File: src/rtl/mem_bus_rr_mux.sv
// ============================================================================
// mem_bus_rr_mux
// ----------------------------------------------------------------------------
// N-to-1 multiplexer for the fixed-latency MEM request/response bus. Several
// requesters (LSU or accelerator ports) share one memory port, for example a
// TCDM/SRAM bank. Arbitration is round-robin. A grant lock holds the request
// payload stable while the memory stalls. Each response is routed back to its
// requester with a per-input valid strobe, which the plain MEM bus does not
// carry.
//
// Ports
//   clk_i          rising-edge clock
//   rst_i          synchronous, active-high reset
//   in_q_*_i       per-input request fields, input k in slice k
//   in_q_valid_i   per-input request valid
//   in_q_ready_o   per-input request ready (only the granted input sees ready)
//   in_p_data_o    per-input response data (every slice carries out_p_data_i)
//   in_p_valid_o   per-input response strobe, RespLatency cycles after the
//                  handshake
//   out_q_*_o      request fields of the granted input, towards memory
//   out_q_valid_o  OR of all request valids (forced low during reset)
//   out_q_ready_i  memory ready
//   out_p_data_i   memory response data
// ============================================================================
module mem_bus_rr_mux #(
   parameter  int unsigned NumInp      = 4,
   parameter  int unsigned AddrWidth   = 48,
   parameter  int unsigned DataWidth   = 64,
   parameter  int unsigned UserWidth   = 1,
   parameter  int unsigned RespLatency = 1,
   localparam int unsigned StrbWidth   = DataWidth / 8,
   localparam int unsigned IdxW        = (NumInp > 1) ? $clog2(NumInp) : 1
) (
   input  logic                           clk_i,
   input  logic                           rst_i,
   // Requester side
   input  logic [NumInp*AddrWidth-1:0]    in_q_addr_i,
   input  logic [NumInp-1:0]              in_q_write_i,
   input  logic [NumInp*4-1:0]            in_q_amo_i,
   input  logic [NumInp*DataWidth-1:0]    in_q_data_i,
   input  logic [NumInp*StrbWidth-1:0]    in_q_strb_i,
   input  logic [NumInp*UserWidth-1:0]    in_q_user_i,
   input  logic [NumInp-1:0]              in_q_valid_i,
   output logic [NumInp-1:0]              in_q_ready_o,
   output logic [NumInp*DataWidth-1:0]    in_p_data_o,
   output logic [NumInp-1:0]              in_p_valid_o,
   // Memory side
   output logic [AddrWidth-1:0]           out_q_addr_o,
   output logic                           out_q_write_o,
   output logic [3:0]                     out_q_amo_o,
   output logic [DataWidth-1:0]           out_q_data_o,
   output logic [StrbWidth-1:0]           out_q_strb_o,
   output logic [UserWidth-1:0]           out_q_user_o,
   output logic                           out_q_valid_o,
   input  logic                           out_q_ready_i,
   input  logic [DataWidth-1:0]           out_p_data_i
);

   // Arbitration state: round-robin pointer and grant lock.
   logic [IdxW-1:0]   rr_q, rr_d;
   logic              lock_q, lock_d;
   logic [IdxW-1:0]   lockIdx_q, lockIdx_d;

   // Response pipeline: one {valid, index} pair per latency stage.
   logic [RespLatency-1:0]            pipeVld_q, pipeVld_d;
   logic [RespLatency-1:0][IdxW-1:0]  pipeIdx_q, pipeIdx_d;

   logic [IdxW-1:0]   grant;
   logic              outValid;
   logic              handshake;

   // The grant decision. A live lock wins outright, so the payload seen by
   // memory cannot change while it stalls. If the locked requester has
   // dropped its valid, the lock is ignored in this cycle and the normal
   // round-robin search picks the first valid input at or after the pointer.
   always_comb begin : arbitrate
      logic            found;
      logic [IdxW-1:0] candIdx;
      found   = 1'b0;
      candIdx = '0;
      grant   = '0;
      if (lock_q && in_q_valid_i[lockIdx_q]) begin
         grant = lockIdx_q;
         found = 1'b1;
      end
      for (int unsigned i = 0; i < NumInp; i++) begin
         candIdx = IdxW'((32'(rr_q) + i) % NumInp);
         if (!found && in_q_valid_i[candIdx]) begin
            grant = candIdx;
            found = 1'b1;
         end
      end
   end

   // Reset masks the request towards memory. Nothing can then be accepted
   // while the block is being cleared.
   assign outValid  = (|in_q_valid_i) && !rst_i;
   assign handshake = outValid && out_q_ready_i;

   // The request payload is a plain combinational mux on the grant index.
   assign out_q_addr_o  = in_q_addr_i[grant*AddrWidth +: AddrWidth];
   assign out_q_write_o = in_q_write_i[grant];
   assign out_q_amo_o   = in_q_amo_i[grant*4 +: 4];
   assign out_q_data_o  = in_q_data_i[grant*DataWidth +: DataWidth];
   assign out_q_strb_o  = in_q_strb_i[grant*StrbWidth +: StrbWidth];
   assign out_q_user_o  = in_q_user_i[grant*UserWidth +: UserWidth];
   assign out_q_valid_o = outValid;

   // Only the granted requester sees memory ready. All other inputs see a
   // stall, so they keep their requests pending.
   always_comb begin
      in_q_ready_o = '0;
      if (outValid) begin
         in_q_ready_o[grant] = out_q_ready_i;
      end
   end

   // Next arbitration state. The pointer moves one past the winner only on
   // an accepted request. The lock is taken whenever a request is presented
   // but not accepted. Otherwise it is released: on the handshake, on an
   // idle bus, or when the locked requester withdrew. In the withdrawn case
   // the lock may be taken again at once, for whichever input now stalls.
   always_comb begin
      rr_d      = rr_q;
      lock_d    = 1'b0;
      lockIdx_d = lockIdx_q;
      if (handshake) begin
         rr_d = IdxW'((32'(grant) + 32'd1) % NumInp);
      end
      if (outValid && !out_q_ready_i) begin
         lock_d    = 1'b1;
         lockIdx_d = grant;
      end
   end

   // Response pipeline shift. Stage 0 records every cycle whether a request
   // was accepted and from whom. That record comes out of the last stage
   // exactly RespLatency cycles later, in step with the memory data.
   always_comb begin
      pipeVld_d    = pipeVld_q;
      pipeIdx_d    = pipeIdx_q;
      pipeVld_d[0] = handshake;
      pipeIdx_d[0] = grant;
      for (int unsigned i = 1; i < RespLatency; i++) begin
         pipeVld_d[i] = pipeVld_q[i-1];
         pipeIdx_d[i] = pipeIdx_q[i-1];
      end
   end

   // Control state registers. Clearing the pipeline valids discards every
   // response still in flight, so no strobe appears after a reset.
   always_ff @(posedge clk_i) begin
      if (rst_i) begin
         rr_q      <= '0;
         lock_q    <= 1'b0;
         lockIdx_q <= '0;
         pipeVld_q <= '0;
      end else begin
         rr_q      <= rr_d;
         lock_q    <= lock_d;
         lockIdx_q <= lockIdx_d;
         pipeVld_q <= pipeVld_d;
      end
   end

   // The index payload is only meaningful next to its valid bit, so it
   // needs no reset.
   always_ff @(posedge clk_i) begin
      pipeIdx_q <= pipeIdx_d;
   end

   // Response routing. The data fans out to every requester. The strobe
   // marks the one that owns it, and is forced low while reset is held.
   always_comb begin
      in_p_valid_o = '0;
      if (!rst_i && pipeVld_q[RespLatency-1]) begin
         in_p_valid_o[pipeIdx_q[RespLatency-1]] = 1'b1;
      end
   end

   assign in_p_data_o = {NumInp{out_p_data_i}};

endmodule

File: config.mk
export PLATFORM = asap7
export DESIGN_NAME = mem_bus_rr_mux
export DESIGN_NICKNAME = d
export VERILOG_FILES = /design/src/rtl/mem_bus_rr_mux.sv
export SDC_FILE = /design/constraint.sdc
export NUM_CORES = 1
export LEC_CHECK = 0
export BUFFER_PORTS_ARGS = -buffer_cell BUFx3_ASAP7_75t_R
export CORE_AREA = 1.5 1.5 31.7 31.9
export CORNER = BC
export CTS_CLUSTER_DIAMETER = 10
export DETAILED_ROUTE_END_ITERATION = 10
export DIE_AREA = 0 0 33.2 33.4
export HOLD_SLACK_MARGIN = 3.0
export PLACE_DENSITY = 0.43
export SKIP_CTS_REPAIR_TIMING = 1
export SLEW_MARGIN = 10
export SYNTH_ARGS = -nofsm -noshare
export SYNTH_HDL_FRONTEND = slang
export SYNTH_SLANG_ARGS = --single-unit
File: constraint.sdc
# times in ps, capacitances in fF
create_clock -name clk_i -period 385 [get_ports clk_i]
set_input_delay 57.75 -clock clk_i [delete_from_list [all_inputs] [get_ports clk_i]]
set_output_delay 57.75 -clock clk_i [all_outputs]
set_load 2 [all_outputs]
## Word level (Yosys, flattened, before mapping)

Index checks and enable logic that the tools add are counted.

| operators by class | value |
|---|---|
| $add $sub $neg | 4 |
| $mul | 1 |
| magnitude comparators | 9 |
| shifts and indexed selects | 5 |
| multiplexer cells | 28 |
| bitwise operators | 1 |
| reduce and logical (&&, ||, !) cells | 18 |

Operators by type and width:

| cell | number |
|---|---|
| variable part select 256 x 9 -> 64 bit | 1 |
| variable part select 192 x 9 -> 48 bit | 1 |
| variable part select 32 x 6 -> 8 bit | 1 |
| less-than comparator 2 x 3 -> 1 bit (second input constant) | 7 |
| variable part select 16 x 5 -> 4 bit | 1 |
| two-way mux 1 bit | 13 |
| binary-select mux 1 bit (select 2 bit) | 6 |
| logical AND 1 bit | 11 |
| two-way mux 2 bit | 5 |
| two-way mux 4 bit | 2 |
| zero test 1 bit | 6 |
| adder 2 x 1 -> 2 bit (second input constant) | 2 |
| adder 2 bit (second input constant) | 2 |
| AND 4 bit | 1 |
| demux 1 bit (select 2 bit) | 2 |
| greater-or-equal comparator 2 x 1 -> 1 bit (second input constant) | 2 |
| multiplier 2 x 2 -> 4 bit (second input constant) | 1 |
| OR reduction 4 bit | 1 |
| variable part select 4 x 3 -> 1 bit | 1 |

| word-level totals | value |
|---|---|
| bits in registers | 8 |
| logic and storage cells | 71 |

## Logic depth before layout (Yosys ltp)

Gate-level depths: netlist of the first run.

| logic depth | value |
|---|---|
| depth after elaboration | 22 |
| gate-level depth with buffers | 11 |

## Worst setup path after synthesis of the first run

OpenSTA, ideal clock, no wires.

| path | value |
|---|---|
| kind | in2out |
| from | input in_q_valid_i[0] |
| to | output out_q_data_o[10] |
| arrival | 254.9 ps |
| path slack | 72.3 ps |
| stages on the path | 10 |
| buffers on the path | 3 |
| cell sequence | AND2x2 > AO21x1 > NAND2x1 > AOI21x1 > AND2x2 > BUFx2 > BUFx2 > BUFx2 > OA211x2 > OR4x1 |

| between the ends | value |
|---|---|
| word-level cells in the longest chain between the ends | 17 |
| elaborated cells between the ends (all ways) | 29 |
| classes of those cells | shift (1); mux (19); reduce/logical (9) |

RTL lines:

| element | line | RTL |
|---|---|---|
| from (decl) | 43 | `input logic [NumInp-1:0] in_q_valid_i,` |
| binary-select mux 1 bit (select 2 bit) | 82 | `if (lock_q && in_q_valid_i[lockIdx_q]) begin` |
| two-way mux 1 bit (implied by the code) | 82 |  |
| logical AND 1 bit | 82 |  |
| two-way mux 1 bit | 82 |  |
| zero test 1 bit | 88 | `if (!found && in_q_valid_i[candIdx]) begin` |
| logical AND 1 bit | 88 |  |
| two-way mux 1 bit | 88 |  |
| zero test 1 bit | 88 |  |
| logical AND 1 bit | 88 |  |
| two-way mux 1 bit | 88 |  |
| zero test 1 bit | 88 |  |
| logical AND 1 bit | 88 |  |
| two-way mux 1 bit | 88 |  |
| zero test 1 bit | 88 |  |
| logical AND 1 bit | 88 |  |
| two-way mux 2 bit * | 88 |  |
| variable part select 256 x 9 -> 64 bit * | 104 | `assign out_q_data_o = in_q_data_i[grant*DataWidth +: DataWidth];` |
| to (decl) | 51 | `output logic [DataWidth-1:0] out_q_data_o,` |

Every way passes the cells marked *; elsewhere a longest branch is shown, timed or not. The select of a mux whose other input is x is not followed.

## Worst setup path in the final report of the first run

| path | value |
|---|---|
| from | register rr_q[1] |
| to | output out_q_data_o[33] |

| between the ends | value |
|---|---|
| word-level cells in the longest chain between the ends | 14 |
| elaborated cells between the ends (all ways) | 26 |
| classes of those cells | add/sub (3); shift (1); mux (15); reduce/logical (7) |

RTL lines:

| element | line | RTL |
|---|---|---|
| from (decl) | 60 | `logic [IdxW-1:0] rr_q, rr_d;` |
| from (signal assigned) | 159 | `rr_q <= rr_d;` |
| parallel branches: the longest is 12 deep, another holds adder 2 x 1 -> 2 bit | -- |  |
| two-way mux 2 bit * | 88 |  |
| variable part select 256 x 9 -> 64 bit * | 104 |  |

Mark *: on every way between the ends. The select of a mux whose other input is x is not followed.

==> metrics.log, run 1 <==
INFO  metric run_status = finished, violations left
INFO  metric violations = setup timing
INFO  metric yosys.cell_types.count = 25
INFO  metric flow.area_growth_from_synthesis = 44.5%
INFO  metric comb_power_share = 0.948
INFO  metric setup_violations = 30
INFO  metric synth_cells = 1140
INFO  metric internal-power = 0.958 mW
INFO  metric p_leak = 121 nW
INFO  metric rsz0062_at_grt = yes
INFO  metric dpl.cell_count = 1715
INFO  metric gp_routability_congestion = 0.620
INFO  metric tightest_slew = 93.6 ps
INFO  metric postSynthNetCount = 1715
INFO  metric clock_sinks = 8
INFO  metric hold_path.startpoint = rst_i
INFO  metric final_nets = 2046
INFO  metric total_power = 1.69 mW
INFO  metric drc = 0
INFO  metric share_seq_of_total_power = 0.025
INFO  metric start_util = 0.120
INFO  metric drv.max_cap_violation_count = 0
INFO  metric detail_route.iter0.violations = 371
INFO  metric num_vias = 14241
INFO  metric globalRouteOverflowTotal = 0
INFO  metric cp-end-kind = primary output
INFO  metric detail-route-antenna-nets = 0
INFO  metric cts_inserted_buffers = 3
INFO  metric synthesis.yosys.warnings = 1
INFO  metric clock_power_share = 0.028
INFO  metric post-route-worst-setup-slack = -5.80 ps
INFO  metric power_switching_share = 0.435
INFO  metric antenna_cells_inserted = 0
INFO  metric die_h = 33.4 um
INFO  metric track_usage = 0.0670
INFO  metric detail_route.vias_per_cell = 8.14
INFO  metric postSynthRegisterBits = 8
INFO  metric r2r-start = rr_q[0]
INFO  metric cts.reportedPaths.clkPinSlew = 8 ps
INFO  metric avgRoutedWirePerCell = 3.92 um
INFO  metric layout_commonest_cell = BUFx3
INFO  metric ioPinCount = 966
INFO  metric start_point_of_the_critical_path = rr_q[1]
INFO  metric worst_ir_drop_vdd = 1910 uV
INFO  metric die_area = 0.00111 mm2
INFO  metric final_routed_wirelength_across_all_metal_layers = 6.86 mm
INFO  metric ctsLongestPathBuffers = 2
INFO  metric clk_latency = 31 ps
INFO  metric grt_start_max_net_pins = 60
INFO  metric clock_skew = 0.530 ps
INFO  metric ctsHtreeMaxLevel = 1
INFO  metric pins_over_slew_limit = 0
INFO  metric critPathMaxFanout = 8
INFO  metric ys_seq_area_frac = 0.0214
INFO  metric grt_first_pass_wirelength = 9.09 mm
INFO  metric instances_no_fill = 1750
INFO  metric layout_common_cells = 687 x BUFx3, 256 x OA211x2, 254 x AND4x1
INFO  metric finalHoldViolCount = 0
INFO  metric cp.required = 327 ps
INFO  metric finalWorstPathRequiredPeriod = 391 ps
INFO  metric cp_class = reg2out
INFO  metric max-slew-margin-rel = 0.708
INFO  metric grt_pass1_vias = 13036
INFO  metric detail_placement_hpwl = 5.53 mm
INFO  metric die_w = 33.2 um
INFO  metric drive_above_1_share = 0.700
INFO  metric timing.final.crit_share = 1.02
INFO  metric fp.coreArea = 913 um2
INFO  metric core.rowCount = 112
INFO  metric cts_tree = done
INFO  metric power_per_cell_area = 10700 mW/mm2
INFO  metric total_switching_power = 0.737 mW
INFO  metric critical_path.startpoint_type = flip-flop
INFO  metric worst_ep_arrival_time = 333 ps
INFO  metric synth.cell_area = 109 um2
INFO  metric post_synth.cell_area_avg = 0.0957 um2
INFO  metric drt_pre_antenna_iters = 4
INFO  metric buffer_ports.inserted = 645
INFO  metric cts_root_buffer = BUFx8
INFO  metric min_path_type = in2reg
INFO  metric achievable_clock_frequency = 2560 MHz
cell usage after synthesis:
library cell / instances / share of area
AND2x2: 5 / 0.0040
AND3x1: 3 / 0.0024
AND4x1: 254 / 0.24
AO21x1: 8 / 0.0064
AO21x2: 1 / 0.00094
AO221x1: 1 / 0.0013
AO31x2: 2 / 0.0043
AOI21x1: 2 / 0.0021
AOI221x1: 1 / 0.0019
BUFx12f: 1 / 0.0024
BUFx2: 406 / 0.27
BUFx3: 9 / 0.0072
BUFx4f: 2 / 0.0021
BUFx6f: 7 / 0.0094
DFFHQNx1: 8 / 0.021
INVx1: 15 / 0.0060
INVx2: 2 / 0.0011
NAND2x1: 11 / 0.0088
NOR2x1: 4 / 0.0032
OA211x2: 256 / 0.27
OA21x2: 3 / 0.0028
OAI21x1: 2 / 0.0021
OR2x2: 1 / 0.00080
OR3x1: 3 / 0.0024
OR4x1: 133 / 0.12
critical path: stages, from the launching register on:
cell and delay [ps]:
DFFHQNx2 47, BUFx3 17, NAND2x1 6, OA211x2 25, AO21x2 23, AO31x2 17
OAI21x1 17, INVx4 18, BUFx12f 23, BUFx12f 18, OA211x2 27, OR4x1 31
BUFx3 17
routing by layer:
layer	vias up	wire length [um]	global-route usage
M2	7192	2250	0.129
M1	4954	-	-
M7	-	0	0
M4	555	1080	0.0461
M3	1379	2670	0.112
M6	2	81	0.00771
M5	159	785	0.0431
final cells by class:
| cell class | count | area (um2) |
|---|---|---|
| fillers | 3919 | 755 |
| inverters | 17 | 0.802 |
| multi-input cells | 690 | 74.2 |
| clock buffers | 3 | 0.525 |
| flip-flops and latches | 8 | 2.38 |
| well taps | 281 | 8.19 |
| repair buffers | 751 | 71.6 |
cells by family after synthesis:
logic type / synth area share
AOI/OAI and AO/OA: 0.296
DFF: 0.0214
and+or+nand+nor: 0.384
buffers and inverters: 0.299
stage by stage:
step	utilization	hold slack (ps)	worst slack, ps	setup TNS [ps]	area [um2]
floorplan	-	46.2	72.3	0	109
global placement	0.165	48.5	4.58	0	150
detailed placement	0.165	49.4	5.93	0	150
CTS	0.165	44.7	-23.1	-894	151
global route	0.173	47.1	-14.9	-1030	158
finish	0.173	45.3	-5.80	-41.3	158
worst paths after layout:
kind	end	slack [ps]	depth (start not counted)
min reg2reg	lockIdx_q[1]	49	2
min	lockIdx_q[1]	45	3
max	out_q_data_o[33]	-6	12
max reg2reg	rr_q[1]	111	10
registers in the layout (all words and copies together), names as in the netlist:
name       count
lockIdx_q      2
lock_q         1
pipeIdx_q      2
rr_q           2
pipeVld_q      1
power groups by stage:
stage / combinational [mW] / sequential (mW) / clock, mW
detailed placement: 1.50 / 0.0436 / 0
CTS: 1.50 / 0.0430 / 0.0474
global placement: 1.50 / 0.0435 / 0
floorplan: 1.01 / 0.0420 / 0
global route: 1.68 / 0.0422 / 0.0487
finish: 1.61 / 0.0419 / 0.0470
Note: power is estimated with default switching activity, not from simulation.
==> inputs of run 2 (changes only) <==
CORE_AREA = 1.5 1.5 31.4 31.6   (was 1.5 1.5 31.7 31.9)
DIE_AREA = 0 0 32.9 33.1   (was 0 0 33.2 33.4)
SKIP_CTS_REPAIR_TIMING = not set   (was 1)
==> run 2 against run 1 <==
The run still ends with setup timing unresolved. Wire length decreased by 2.2%. Largest power group unchanged. Critical path depth fell by 1. Worst setup slack gained 2.5 ps. Sequential share of layout area is essentially flat. Flip-flop and latch count did not move. Maximum frequency is 0.63% higher. Hold slack worse by 0.098 ps. Cell count up 0.40%.
==> metrics.log, run 2 (same netlist as run 1, synthesis figures left out) <==
INFO  metric run_status = finished, violations left
INFO  metric violations = setup timing
INFO  metric post-route-worst-setup-slack = -3.34 ps (+2.46 ps)
INFO  metric clock_sinks = 8 (unchanged)
INFO  metric cts.reportedPaths.clkPinSlew = 8 ps (about the same)
INFO  metric detail_route.vias_per_cell = 8.12 (-0.22%)
INFO  metric regArea = 2.36 um2 (-0.61%)
INFO  metric power_switching_share = 0.426 (-0.00877)
INFO  metric clock_skew = 0.589 ps (+0.0589 ps)
INFO  metric min_path_type = in2reg
INFO  metric antenna_cells_inserted = 0 (unchanged)
INFO  metric tightest_slew = 80.9 ps (-12.6 ps)
INFO  metric worst_ep_arrival_time = 331 ps (-2 ps)
INFO  metric drt_pre_antenna_iters = 5 (+1)
INFO  metric internal-power = 0.978 mW (+2.0%)
INFO  metric critPathMaxFanout = 17 (+9)
INFO  metric buffer_ports.inserted = 645 (unchanged)
INFO  metric drv.max_cap_violation_count = 0 (unchanged)
INFO  metric drc = 0 (unchanged)
INFO  metric flow.area_growth_from_synthesis = 46.4%
INFO  metric layout_commonest_cell = BUFx3
INFO  metric grt_pass1_vias = 13022 (-0.11%)
INFO  metric critical_path_buf_inv_count = 4 (-1)
INFO  metric num_vias = 14267 (+0.18%)
INFO  metric total_switching_power = 0.725 mW (-1.5%)
INFO  metric p_leak = 124 nW (+2.3%)
INFO  metric cp_slowest_cell = DFFHQNx2
INFO  metric cts_inserted_buffers = 3 (unchanged)
INFO  metric final_nets = 2056 (+0.49%)
INFO  metric cp-end-kind = primary output
INFO  metric fp.coreArea = 895 um2 (-2.0%)
INFO  metric instances_no_fill = 1757 (+0.40%)
INFO  metric cts_tree = done
INFO  metric ctsLongestPathBuffers = 2 (unchanged)
INFO  metric setup_violations = 17 (-43%)
INFO  metric clock_power_share = 0.028 (about the same)
INFO  metric grt_start_max_net_pins = 63 (+5.0%)
INFO  metric core.rowCount = 111 (-0.89%)
INFO  metric dpl.cell_count = 1714 (-0.058%)
INFO  metric detail_placement_hpwl = 5.34 mm (-3.5%)
INFO  metric multi_input_comb_area = 74.3 um2 (about the same)
INFO  metric detail_route.iter0.violations = 369 (-0.54%)
INFO  metric ctsHtreeMaxLevel = 1 (unchanged)
INFO  metric rsz0062_at_grt = yes
INFO  metric globalRouteOverflowTotal = 0 (unchanged)
INFO  metric track_usage = 0.0663 (-0.000735)
INFO  metric avgRoutedWirePerCell = 3.82 um (-2.6%)
INFO  metric grt_first_pass_wirelength = 8.82 mm (-3.0%)
INFO  metric hold-worst-slack = 45.2 ps (-0.0981 ps)
INFO  metric crit_family = buffers and inverters
INFO  metric final_util = 0.178 (+0.00570)
INFO  metric finalHoldViolCount = 0 (unchanged)
INFO  metric ioPinCount = 966 (unchanged)
INFO  metric critical_path.startpoint_type = flip-flop
INFO  metric worst_ir_drop_vdd = 1560 uV (-19%)
INFO  metric fillers = 3849 (-1.8%)
INFO  metric comb_power_share = 0.947 (about the same)
INFO  metric gp_routability_congestion = 0.668 (+7.8%)
INFO  metric power_per_cell_area = 10700 mW/mm2 (-0.79%)
INFO  metric cp.required = 327 ps (about the same)
INFO  metric post_dp_cell_area = 151 um2 (+0.41%)
INFO  metric start_util = 0.122 (+0.00239)
INFO  metric crit_path_max_incr_delay = 45 ps (about the same)
INFO  metric cts_root_buffer = BUFx8
INFO  metric final_setup_tns = -31.9 ps (+9.41 ps)
INFO  metric finalWorstPathRequiredPeriod = 388 ps (-2.46 ps)
INFO  metric critical_path.cell_chain = BUFx3 > NAND2x1 > OA211x2 > AO21x1 > AO31x2 > OAI21x1 > BUFx4f > BUFx4 > AND4x1 > OR4x1 > BUFx3
INFO  metric cp_class = reg2out
INFO  metric final_routed_wirelength_across_all_metal_layers = 6.71 mm (-2.2%)
INFO  metric achievable_clock_frequency = 2580 MHz (+0.63%)
INFO  metric detail-route-antenna-nets = 0 (unchanged)
INFO  metric max-slew-margin-rel = 0.747 (+0.0395)
INFO  metric pins_over_slew_limit = 0 (unchanged)
INFO  metric drive_above_1_share = 0.703 (+0.00270)
INFO  metric die_w = 32.9 um (-0.90%)
INFO  metric critical-path-top-cell-by-count = BUFx3
INFO  metric fin_area = 160 um2 (+1.3%)
INFO  metric die_h = 33.1 um (-0.90%)
INFO  metric largestRegisters = lockIdx_q (2), pipeIdx_q (2), rr_q (2)
INFO  metric layout_common_cells = 683 x BUFx3, 256 x OA211x2, 254 x AND4x1
INFO  metric share_seq_of_total_power = 0.024 (about the same)
INFO  metric timing.final.crit_share = 1.01 (-0.00639)
INFO  metric clk_latency = 32 ps (about the same)
INFO  metric die_area = 0.00109 mm2 (-1.8%)
## run 2: cell count changes in the layout (fill, tap and decap cells not counted), sizes merged
cell and delta:
BUF +10
## run 2: worst paths after layout
path                start         endpoint  slack [ps]  depth (start not counted)
max               rr_q[1]  out_q_data_o[0]          -3                         11
min                 rst_i     lockIdx_q[1]          45                          3
max reg2reg       rr_q[1]          rr_q[1]         101                         11
min reg2reg  lockIdx_q[1]     lockIdx_q[1]          49                          2
## run 2: through the flow
| step | power [mW] | setup WS, ps |
|---|---|---|
| CTS | 1.63 | -3.20 |
| floorplan | 1.05 | 72.3 |
| detailed placement | 1.52 | -2.80 |
| global route | 1.77 | -14.0 |
| global placement | 1.52 | 1.91 |
| finish | 1.70 | -3.34 |
## run 2: layout make-up
| type | count | area share |
|---|---|---|
| Multi-Input combinational cell | 690 | 0.465 |
| Timing Repair Buffer | 761 | 0.461 |
| Tap cell | 278 | 0.0508 |
| Sequential cell | 8 | 0.0148 |
| Inverter | 17 | 0.00511 |
| Clock buffer | 3 | 0.00329 |
## run 2: power by group through the flow
stage / registers (mW) / clock network [mW] / logic, mW
final: 0.0417 / 0.0477 / 1.61
after global routing: 0.0421 / 0.0491 / 1.68
after CTS: 0.0421 / 0.0477 / 1.54
after detailed placement: 0.0434 / 0 / 1.47
after global placement: 0.0433 / 0 / 1.47
after floorplan: 0.0420 / 0 / 1.01
## run 2: repair_timing
item                       CTS  global route
pin swaps                   21            70
setup endpoints to repair  126           117
gates cloned                 2            14
hold buffers                 0             0
setup buffers               12            12
gates resized for setup     46            40
## run 2: tightest hold or removal path, delay by kind of cell
| family | cells | cell delay, ps |
|---|---|---|
| simple gates | 1 | 12 |
| compound gates | 1 | 5 |
| buf+inv | 1 | 12 |
## run 2: routing by layer
metal  GRT usage  wire (um)  share of wire
M2         0.122       2070           0.31
M3         0.115       2740           0.41
M4        0.0414       1010           0.15
M5        0.0463        798           0.12
M6       0.00944         90          0.013
M7             0          0              0
